--- src/rtl/mem_access_ctrl_if.sv ---
// Bundle of signals between the MEM-stage pipeline, the data memory, and the
// MEM/WB register and hazard logic, as seen by the access controller.
interface mem_access_ctrl_if #(
  parameter int PC_BITS = 32
);
  logic               mem_read_m;
  logic               mem_write_m;
  logic [PC_BITS-1:0] alu_out_m;
  logic [PC_BITS-1:0] write_data_m;
  logic               dmem_req;
  logic               dmem_we;
  logic [PC_BITS-1:0] dmem_addr;
  logic [PC_BITS-1:0] dmem_wdata;
  logic               dmem_ack;
  logic [PC_BITS-1:0] dmem_rdata;
  logic [PC_BITS-1:0] read_data_m;
  logic               stall_mem;
  logic               bubble_wb;
  logic               timeout_err;

  modport slave (
    input  mem_read_m, mem_write_m, alu_out_m, write_data_m, dmem_ack, dmem_rdata,
    output dmem_req, dmem_we, dmem_addr, dmem_wdata, read_data_m, stall_mem,
           bubble_wb, timeout_err
  );

  modport master (
    output mem_read_m, mem_write_m, alu_out_m, write_data_m, dmem_ack, dmem_rdata,
    input  dmem_req, dmem_we, dmem_addr, dmem_wdata, read_data_m, stall_mem,
           bubble_wb, timeout_err
  );
endinterface

--- src/rtl/mem_access_ctrl.sv ---
// MEM-stage data-memory access sequencer: IDLE -> REQ -> DONE per access,
// stalling upstream and bubbling MEM/WB until the memory acks or times out.
module mem_access_ctrl #(
  parameter int PC_BITS = 32,
  parameter int TIMEOUT = 255,
  parameter int TO_BITS = 16
) (
  input  logic                clk,
  input  logic                rst,
  mem_access_ctrl_if.slave    bus
);

  typedef enum logic [1:0] {IDLE, REQ, DONE} state_e;

  localparam logic [TO_BITS-1:0] TO_LAST = TO_BITS'(TIMEOUT - 1);

  state_e               state_q, state_d;
  logic [TO_BITS-1:0]   cnt_q, cnt_d;
  logic                 req_q, req_d;
  logic                 we_q, we_d;
  logic                 terr_q, terr_d;
  logic [PC_BITS-1:0]   addr_q, addr_d;
  logic [PC_BITS-1:0]   wdata_q, wdata_d;
  logic [PC_BITS-1:0]   rdata_q, rdata_d;
  logic                 access;
  logic                 stall;

  assign access = bus.mem_read_m | bus.mem_write_m;

  always_comb begin
    state_d = state_q;
    cnt_d   = cnt_q;
    req_d   = req_q;
    we_d    = we_q;
    terr_d  = terr_q;
    addr_d  = addr_q;
    wdata_d = wdata_q;
    rdata_d = rdata_q;
    stall   = 1'b0;
    case (state_q)
      IDLE: begin
        if (access) begin
          stall   = 1'b1;
          state_d = REQ;
          req_d   = 1'b1;
          we_d    = bus.mem_write_m;
          addr_d  = bus.alu_out_m;
          wdata_d = bus.write_data_m;
          cnt_d   = '0;
        end
      end
      REQ: begin
        stall = 1'b1;
        if (bus.dmem_ack) begin
          req_d   = 1'b0;
          state_d = DONE;
          if (!we_q) rdata_d = bus.dmem_rdata;
        end else if (cnt_q == TO_LAST) begin
          // Abort: zero the load result so MEM/WB never sees stale data.
          req_d   = 1'b0;
          terr_d  = 1'b1;
          rdata_d = '0;
          state_d = DONE;
        end else begin
          cnt_d = cnt_q + 1'b1;
        end
      end
      DONE:    state_d = IDLE;
      default: state_d = IDLE;
    endcase
  end

  always_ff @(posedge clk) begin
    if (!rst) begin
      state_q <= IDLE;
      cnt_q   <= '0;
      req_q   <= 1'b0;
      we_q    <= 1'b0;
      terr_q  <= 1'b0;
      addr_q  <= '0;
      wdata_q <= '0;
      rdata_q <= '0;
    end else begin
      state_q <= state_d;
      cnt_q   <= cnt_d;
      req_q   <= req_d;
      we_q    <= we_d;
      terr_q  <= terr_d;
      addr_q  <= addr_d;
      wdata_q <= wdata_d;
      rdata_q <= rdata_d;
    end
  end

  // Hazard outputs are held low while reset is asserted.
  assign bus.stall_mem   = rst & stall;
  assign bus.bubble_wb   = rst & stall;
  assign bus.dmem_req    = req_q;
  assign bus.dmem_we     = we_q;
  assign bus.dmem_addr   = addr_q;
  assign bus.dmem_wdata  = wdata_q;
  assign bus.read_data_m = rdata_q;
  assign bus.timeout_err = terr_q;

endmodule

--- src/flat_wrapper.sv ---
// flat-port wrapper written by rule: the top's interface ports become plain ports
module mem_access_ctrl_flat 
#(
  parameter int PC_BITS = 32,
  parameter int TIMEOUT = 255,
  parameter int TO_BITS = 16
)
  (clk, rst, bus_mem_read_m, bus_mem_write_m, bus_alu_out_m, bus_write_data_m, bus_dmem_ack, bus_dmem_rdata, bus_dmem_req, bus_dmem_we, bus_dmem_addr, bus_dmem_wdata, bus_read_data_m, bus_stall_mem, bus_bubble_wb, bus_timeout_err);
  mem_access_ctrl_if #(.PC_BITS(PC_BITS)) bus_i ();
  input  logic clk;
  input  logic rst;
  input wire logic [$bits(bus_i.mem_read_m)-1:0] bus_mem_read_m;
  input wire logic [$bits(bus_i.mem_write_m)-1:0] bus_mem_write_m;
  input wire logic [$bits(bus_i.alu_out_m)-1:0] bus_alu_out_m;
  input wire logic [$bits(bus_i.write_data_m)-1:0] bus_write_data_m;
  input wire logic [$bits(bus_i.dmem_ack)-1:0] bus_dmem_ack;
  input wire logic [$bits(bus_i.dmem_rdata)-1:0] bus_dmem_rdata;
  output wire logic [$bits(bus_i.dmem_req)-1:0] bus_dmem_req;
  output wire logic [$bits(bus_i.dmem_we)-1:0] bus_dmem_we;
  output wire logic [$bits(bus_i.dmem_addr)-1:0] bus_dmem_addr;
  output wire logic [$bits(bus_i.dmem_wdata)-1:0] bus_dmem_wdata;
  output wire logic [$bits(bus_i.read_data_m)-1:0] bus_read_data_m;
  output wire logic [$bits(bus_i.stall_mem)-1:0] bus_stall_mem;
  output wire logic [$bits(bus_i.bubble_wb)-1:0] bus_bubble_wb;
  output wire logic [$bits(bus_i.timeout_err)-1:0] bus_timeout_err;
  assign bus_i.mem_read_m = bus_mem_read_m;
  assign bus_i.mem_write_m = bus_mem_write_m;
  assign bus_i.alu_out_m = bus_alu_out_m;
  assign bus_i.write_data_m = bus_write_data_m;
  assign bus_i.dmem_ack = bus_dmem_ack;
  assign bus_i.dmem_rdata = bus_dmem_rdata;
  assign bus_dmem_req = bus_i.dmem_req;
  assign bus_dmem_we = bus_i.dmem_we;
  assign bus_dmem_addr = bus_i.dmem_addr;
  assign bus_dmem_wdata = bus_i.dmem_wdata;
  assign bus_read_data_m = bus_i.read_data_m;
  assign bus_stall_mem = bus_i.stall_mem;
  assign bus_bubble_wb = bus_i.bubble_wb;
  assign bus_timeout_err = bus_i.timeout_err;
  mem_access_ctrl #(.PC_BITS(PC_BITS), .TIMEOUT(TIMEOUT), .TO_BITS(TO_BITS)) u_core (.clk(clk), .rst(rst), .bus(bus_i));
endmodule
--- config.mk ---
export PLATFORM = ihp-sg13g2
export DESIGN_NAME = mem_access_ctrl_flat
export DESIGN_NICKNAME = d
export VERILOG_FILES = /design/src/rtl/mem_access_ctrl_if.sv /design/src/rtl/mem_access_ctrl.sv /design/src/flat_wrapper.sv
export SDC_FILE = /design/constraint.sdc
export NUM_CORES = 1
export LEC_CHECK = 0
export BUFFER_PORTS_ARGS = -buffer_cell sg13g2_buf_2
export CORE_ASPECT_RATIO = 1.2
export CORE_MARGIN = 20
export CORE_UTILIZATION = 34
export DETAILED_ROUTE_END_ITERATION = 10
export PLACE_DENSITY = 0.61
export SETUP_SLACK_MARGIN = 0.02
export SLEW_MARGIN = 20
export SYNTH_ARGS = -nofsm -noshare
export SYNTH_HDL_FRONTEND = slang
export SYNTH_SLANG_ARGS = --single-unit
--- constraint.sdc ---
create_clock -name clk -period 3.9 [get_ports clk]
set_clock_uncertainty 0.1 [all_clocks]
set_input_delay 0 -clock clk [delete_from_list [all_inputs] [get_ports clk]]
set_output_delay 0 -clock clk [all_outputs]
set_load 0.02 [all_outputs]
==> results of run 1 <==
timing repair:
| action | CTS | global route |
|---|---|---|
| hold endpoints to repair | 102 | 0 |
| setup buffers | 0 | 0 |
| gates resized for setup | 0 | 0 |
| endpoints found under the setup margin | 0 | 0 |
| hold buffers | 123 | 0 |
per-layer routing:
layer   up-vias  global-route usage
Metal5        -                   0
Metal4        0             0.00211
Metal3       84               0.116
Metal2     2280               0.212
Metal1     2761                   -
synth_stat cells:
| cell | count | area share |
|---|---|---|
| sg13g2_nand2_1 | 134 | 0.10 |
| sg13g2_dfrbpq_1 | 117 | 0.61 |
| sg13g2_nand2b_1 | 68 | 0.065 |
| sg13g2_a21oi_1 | 66 | 0.063 |
| sg13g2_o21ai_1 | 34 | 0.033 |
| sg13g2_nor2_1 | 29 | 0.022 |
| sg13g2_buf_1 | 27 | 0.021 |
| sg13g2_xor2_1 | 13 | 0.020 |
| sg13g2_nand3_1 | 10 | 0.0096 |
| sg13g2_buf_2 | 8 | 0.0077 |
| sg13g2_nand4_1 | 6 | 0.0069 |
| sg13g2_nor3_1 | 6 | 0.0058 |
| sg13g2_buf_8 | 5 | 0.012 |
| sg13g2_nor2b_1 | 3 | 0.0029 |
| sg13g2_xnor2_1 | 3 | 0.0046 |
| sg13g2_inv_1 | 2 | 0.0012 |
| sg13g2_a21oi_2 | 1 | 0.0015 |
| sg13g2_a22oi_1 | 1 | 0.0011 |
| sg13g2_and2_1 | 1 | 0.00096 |
| sg13g2_and2_2 | 1 | 0.0012 |
| sg13g2_and3_1 | 1 | 0.0013 |
| sg13g2_and4_1 | 1 | 0.0015 |
| sg13g2_nor4_2 | 1 | 0.0023 |
| sg13g2_or2_1 | 1 | 0.00096 |
| sg13g2_or3_1 | 1 | 0.0013 |
| sg13g2_or4_1 | 1 | 0.0015 |
| sg13g2_tiehi | 1 | 0.00077 |
flip-flops by register name, indices dropped and copies added (netlist names):
register / cells
u_core.bus.dmem_addr: 32
u_core.bus.dmem_wdata: 32
u_core.bus.read_data_m: 32
u_core.cnt_q: 16
u_core.state_q: 2
u_core.bus.dmem_req: 1
u_core.bus.dmem_we: 1
u_core.bus.timeout_err: 1
power by group through the flow:
stage | clock network [W] | registers, W | logic, W
CTS | 0.00172 | 0.00174 | 0.000358
global placement | 0 | 0.00175 | 0.000279
global route | 0.00180 | 0.00174 | 0.000394
floorplan | 0 | 0.00178 | 0.000126
finish | 0.00170 | 0.00174 | 0.000362
detailed placement | 0 | 0.00175 | 0.000280
through the flow:
| step | hold slack, ps | cells | power [W] | cell area [sq um] | setup WS (ps) |
|---|---|---|---|---|---|
| after CTS | 20.0 | 1051 | 0.00382 | 15700 | 1710 |
| after global placement | 60.1 | 868 | 0.00203 | 12100 | 2130 |
| after detailed placement | 63.4 | 868 | 0.00203 | 12100 | 2090 |
| final | 24.4 | 1051 | 0.00380 | 15700 | 1680 |
| after global routing | 31.7 | 1051 | 0.00393 | 15700 | 1510 |
| after floorplan | -4.43 | 658 | 0.00191 | 10300 | 2580 |
layout make-up:
cell class,instances,area (sq um)
fill,1434,11300
tie,117,849
multi-input combinational,382,3310
clock inverter,11,59.9
sequential,117,5730
inverter,2,10.9
timing repair buffer,373,4190
clock buffer,49,1500
how the worst max path moves through the flow:
stage,start,to,slack (ps),cells after the start
floorplan,u_core.cnt_q[5],u_core.bus.read_data_m[19],2580,7
global placement,u_core.cnt_q[4],u_core.bus.read_data_m[8],2130,8
detailed placement,u_core.cnt_q[4],u_core.bus.read_data_m[0],2090,8
CTS,u_core.cnt_q[5],u_core.bus.read_data_m[2],1710,9
global route,u_core.cnt_q[5],u_core.bus.read_data_m[2],1510,9
finish,u_core.cnt_q[5],u_core.bus.read_data_m[2],1680,9
cells in the final DEF (no fill, tap or decap), types with 16 or more instances in the layout:
master and n:
sg13g2_a21oi_1 66, sg13g2_buf_1 49, sg13g2_buf_16 16, sg13g2_buf_2 201, sg13g2_buf_8 33, sg13g2_dfrbpq_1 117
sg13g2_dlygate4sd3_1 123, sg13g2_nand2_1 134, sg13g2_nand2b_1 68, sg13g2_nor2_1 29, sg13g2_o21ai_1 34, sg13g2_tiehi 117
worst max-delay path: stages (launching register included):
cell                  delay [ps]
sg13g2_dfrbpq_1              210
sg13g2_and4_1                210
sg13g2_nand3_1               120
sg13g2_or4_1                 230
sg13g2_a21oi_2               190
sg13g2_buf_1                 170
sg13g2_buf_1                 160
sg13g2_buf_1                 200
sg13g2_o21ai_1               100
sg13g2_dlygate4sd3_1         390
kinds of logic (layout without fill, tap and decap cells):
kind of cell / Yosys count / in the layout / share of synthesized area
AOI/OAI and AO/OA: 102 / 102 / 0.0987
xor gates and xnor gates: 16 / 16 / 0.0246
and+or+nand+nor: 264 / 264 / 0.227
DFF: 117 / 117 / 0.607
buffers and inverters: 42 / 435 / 0.0421
other: 1 / 117 / 0.000768
==> implementation parameters, run 1 <==
Parameter                              Value

Yosys
  Post-synthesis area per instance ... 17.4 sq um
  Synth Cell Area ... 9440 sq um
  Register area share after synthesis ... 0.607
  Count of cell types in the netlist ... 27
  Yosys warnings ... 1
  Number of synthesized register bits ... 117
  Cells after synthesis ... 542

Setup path
  Slack of the worst reg-to-reg path ... 1680 ps
  Critical path capture point type ... flop
  Worst setup path class ... reg -> reg
  Destination of the worst register-to-register timing path ... u_core.bus.read_data_m[2]
  CP Launch Type ... flop
  Crit-path max FO ... 7
  Worst Path Arrival ... 2360 ps
  Cell count of the worst reg-to-reg path ... 9
  Req. time, crit path ... 4050 ps
  Launching point of the worst reg2reg path ... u_core.cnt_q[5]

Final layout
  Fraction of layout cells with a size suffix above 1 ... 0.241
  Diode insertion count for antenna repair ... 0
  Count of nets after finishing ... 1143
  Utilization of the core after routing ... 0.581
  Area added between synthesis and finish ... 65.7%

Route
  Remaining number of nets flagged by the antenna check after routing ... 0
  Initial DRC Count ... 249
  DRC violation count after routing ... 0
  DR pass1 iterations ... 4
  Number of vias per cell after detailed routing ... 4.88
  Post-route Metal2 wirelength ... 13800 um
  Final routed wire length divided by cell count ... 23.8 um
  Max layer used ... Metal4
  Total length of routed Metal3 wires ... 10500 um
  Total vias in the final route ... 5125
  Total wirelength of the detailed-routed design ... 25000 um
  Metal4 wire len ... 741 um

Floorplanning
  Die area ... 42800 sq um
  Chip Width ... 192 um
  Starting utilization of the core area ... 0.350
  Count of pins on the block boundary ... 202
  Tap Count ... 0
  Core Region ... 26900 sq um
  Total number of placement rows ... 47
  Die span in y ... 223 um

Timing
  Clock period minus final worst setup slack ... 2220 ps
  Worst-Margin Slew ... 342 ps
  Number of slew-limit violations in the final report ... 0
  Total Negative Setup Slacks ... 0 ps
  F_max ... 451 MHz
  Setup repair after global routing missed its margin ... no
  Pins over their fanout limit ... 1
  Final worst path period share ... 0.568
  # setup viols final ... 0
  Max-slew headroom ... 0.864
  Number of endpoints with negative hold slack in the final report ... 0

Hold path
  Hold Path Class ... in -> reg
  End point of the most critical hold path ... u_core.state_q[0]
  Startpoint of the tightest hold check path ... bus_mem_read_m
  Hold Crit Depth ... 5

Power and ir drop
  Internal power of the cells ... 0.00312 W
  PD cells ... 243 nW/um^2
  Total net switching power ... 0.000677 W
  Fraction of power consumed by combinational cells ... 0.095
  Maximum ir drop on the vdd rail ... 5380 uV
  Switching part of the total power ... 0.178
  Share of total power in sequential cells ... 0.457
  Standby leakage power ... 834 nW
  Clock share of power ... 0.448

GRT
  Number of global-route vias before repair ... 5321
  Initial antenna violation count ... 0
  Largest net degree at the start of global routing ... 17
  Total overflow reported by the global router ... 0
  First-pass GRT wire length ... 38000 um
  Overall fraction of global-route tracks in use ... 0.0797

Placement
  Input/output buffers ... 201
  Placer congestion estimate ... 0.538
  Detailed placer's ending HPWL ... 17700 um

Clocking
  Root buffer cell ... sg13g2_buf_8
  Worst-path clk slew ... 30 ps
  Clock insertion delay at the later pin of the skew report ... 360 ps
  Number of CTS-inserted buffers ... 49
  Count of clock tree sinks ... 117
  CTS tree ... done
  Clock H-tree levels ... 5
  Maximum root-to-sink buffer count ... 3

Status
  Failing checks ... max-fanout violations
  Outcome ... finished with violations

Flow run
  # Max-Cap Violations ... 0
Power figures use the tool's default switching activity.
==> run 2: changes to the inputs <==
==> constraint.sdc (replaced) <==
create_clock -name clk -period 2.1 [get_ports clk]
set_clock_uncertainty 0.1 [all_clocks]
set_input_delay 0 -clock clk [delete_from_list [all_inputs] [get_ports clk]]
set_output_delay 0 -clock clk [all_outputs]
set_load 0.02 [all_outputs]
==> run 2 against run 1 <==
Wire length down 0.34%; fmax up 14%; global-route usage down 0.088 points; largest power group unchanged; non-clock buffer count down 1; sequential power up 85%; critical path depth down 1; setup slack worse by 1500 ps; register-to-register slack worse by 1500 ps; the run still ends with max-fanout violations unresolved; die area unchanged; combinational power up 84%; cell count about the same.
==> implementation parameters, run 2 (same netlist as run 1, synthesis figures left out) <==
Parameter                              Value

Setup path
  Worst setup path class ... reg -> reg
  Launching point of the worst reg2reg path ... u_core.cnt_q[5]
  Req. time, crit path ... 2250 ps
  CP Launch Type ... flop
  Critical path capture point type ... flop
  Slack of the worst reg-to-reg path ... 160 ps
  CP max-delay cell ... sg13g2_dlygate4sd3_1
  Worst Path Arrival ... 2090 ps
  Critical path's largest stage delay ... 390 ps
  Cell-by-cell listing of the critical path ... and4_1 > nand3_1 > or4_1 > a21oi_2 > buf_1 > buf_2 > o21ai_1 > dlygate4sd3_1
  Cell count of the worst reg-to-reg path ... 8
  Destination of the worst register-to-register timing path ... u_core.bus.read_data_m[4]
  Crit-path max FO ... 8

Clocking
  Clock insertion delay at the later pin of the skew report ... 360 ps
  Number of CTS-inserted buffers ... 49
  CTS tree ... done
  Maximum root-to-sink buffer count ... 3
  Clock H-tree levels ... 5
  Root buffer cell ... sg13g2_buf_8
  Count of clock tree sinks ... 117
  Worst-path clk slew ... 20 ps

Final layout
  Multi-input logic area ... 3310 sq um
  Area added between synthesis and finish ... 65.4%
  Sequential cell area ... 5730 sq um
  Filler Cell Count ... 1420
  Diode insertion count for antenna repair ... 0
  Commonest non-fill, non-tap cell in the layout ... sg13g2_buf_2
  Count of nets after finishing ... 1142
  Fraction of layout cells with a size suffix above 1 ... 0.243
  Utilization of the core after routing ... 0.580
  Most frequent cells in the layout ... sg13g2_buf_2 (203), sg13g2_nand2_1 (134), sg13g2_dlygate4sd3_1 (120)

GRT
  Number of global-route vias before repair ... 5313
  Overall fraction of global-route tracks in use ... 0.0788
  Initial antenna violation count ... 0
  Largest net degree at the start of global routing ... 17
  Total overflow reported by the global router ... 0
  First-pass GRT wire length ... 37500 um

Timing
  Clock period minus final worst setup slack ... 1940 ps
  Pins over their fanout limit ... 1
  Total Negative Setup Slacks ... 0 ps
  Max-slew headroom ... 0.856
  # setup viols final ... 0
  Number of endpoints with negative hold slack in the final report ... 0
  Final worst path period share ... 0.923
  Setup repair after global routing missed its margin ... no
  Number of slew-limit violations in the final report ... 0
  Worst-Margin Slew ... 360 ps
  F_max ... 516 MHz
  Final hold slack ... 29.2 ps

Status
  Failing checks ... max-fanout violations
  Outcome ... finished with violations

Route
  DRC violation count after routing ... 0
  Total vias in the final route ... 5051
  Post-route Metal2 wirelength ... 14100 um
  Metal4 wire len ... 622 um
  Total wirelength of the detailed-routed design ... 24900 um
  Total length of routed Metal3 wires ... 10200 um
  DR pass1 iterations ... 4
  Initial DRC Count ... 231
  Remaining number of nets flagged by the antenna check after routing ... 0
  Number of vias per cell after detailed routing ... 4.81
  Final routed wire length divided by cell count ... 23.7 um

Placement
  Placer congestion estimate ... 0.538
  Detailed placer's ending HPWL ... 17800 um
  Input/output buffers ... 201

Power and ir drop
  Standby leakage power ... 840 nW
  PD cells ... 451 nW/um^2
  Maximum ir drop on the vdd rail ... 10100 uV

Floorplanning
  Core Region ... 26900 sq um
  Die area ... 42800 sq um
  Total number of placement rows ... 47
  Tap Count ... 0
  Count of pins on the block boundary ... 202
  Die span in y ... 223 um
  Starting utilization of the core area ... 0.350
  Chip Width ... 192 um

Hold path
  Hold Path Class ... in -> reg
  Startpoint of the tightest hold check path ... bus_mem_read_m
  End point of the most critical hold path ... u_core.state_q[0]
  Hold Crit Depth ... 5

Flow run
  # Max-Cap Violations ... 0
## run 2: cell types whose count changed in the layout (fill, tap and decap cells not counted)
| cell | previous run | this run |
|---|---|---|
| sg13g2_buf_2 | 201 | 203 |
| sg13g2_dlygate4sd3_1 | 123 | 120 |
## run 2: how the worst max path moves through the flow
| stage | from | to | slack (ps) | cells past startpoint |
|---|---|---|---|---|
| 2_1_floorplan | u_core.cnt_q[5] | u_core.bus.read_data_m[19] | 780 | 7 |
| 3_3_place_gp | u_core.cnt_q[4] | u_core.bus.read_data_m[8] | 510 | 7 |
| 3_5_place_dp | u_core.cnt_q[5] | u_core.bus.read_data_m[7] | 480 | 7 |
| 4_1_cts | u_core.cnt_q[5] | u_core.bus.read_data_m[4] | 110 | 8 |
| 5_1_grt | u_core.cnt_q[5] | u_core.bus.read_data_m[4] | 40 | 8 |
| 6_report | u_core.cnt_q[5] | u_core.bus.read_data_m[4] | 160 | 8 |
## run 2: stage by stage
stage               cell area, sq um  total power (W)  setup slack, ps  cells
floorplan                      10300          0.00354              783    658
global placement               12100          0.00376              506    870
detailed placement             12100          0.00377              480    870
CTS                            15600          0.00707              109   1050
global route                   15600          0.00727             39.2   1050
finish                         15600          0.00704              161   1050
## run 2: final cells by class
cell class / instances / share of cell area
clock buffers: 49 / 0.0963
repair buffers: 372 / 0.266
clock inverters: 11 / 0.00383
inverters: 2 / 0.000697
tie cells: 117 / 0.0544
multi-input cells: 382 / 0.212
flip-flops and latches: 117 / 0.367
## run 2: routing by layer
| metal | vias up | share of wire | global-route usage |
|---|---|---|---|
| Metal1 | 2750 | - | - |
| Metal4 | 0 | 0.025 | 0.00676 |
| Metal5 | - | 0 | 0 |
| Metal3 | 52 | 0.41 | 0.112 |
| Metal2 | 2249 | 0.57 | 0.209 |
## run 2: critical path: cells and delay by family, from the launching register on
kind / cells / cell delay, ps
AO/OA/AOI/OAI: 2 / 250
buffers and inverters: 3 / 720
AND/OR/NAND/NOR: 3 / 540
flip-flops: 1 / 210
## run 2: power by group
part	total [W]	internal (W)	switching (W)
logic	0.000666	0.000345	0.000321
clock network	0.00315	0.00227	0.000881
registers	0.00322	0.00318	0.0000443
total	0.00704	0.00579	0.00125
## run 2: repair_timing
action	CTS	global route
resized for setup	0	1
hold buffers	120	0
setup endpoints to repair	0	1
setup buffers	0	0
endpoints found under the hold margin	108	0
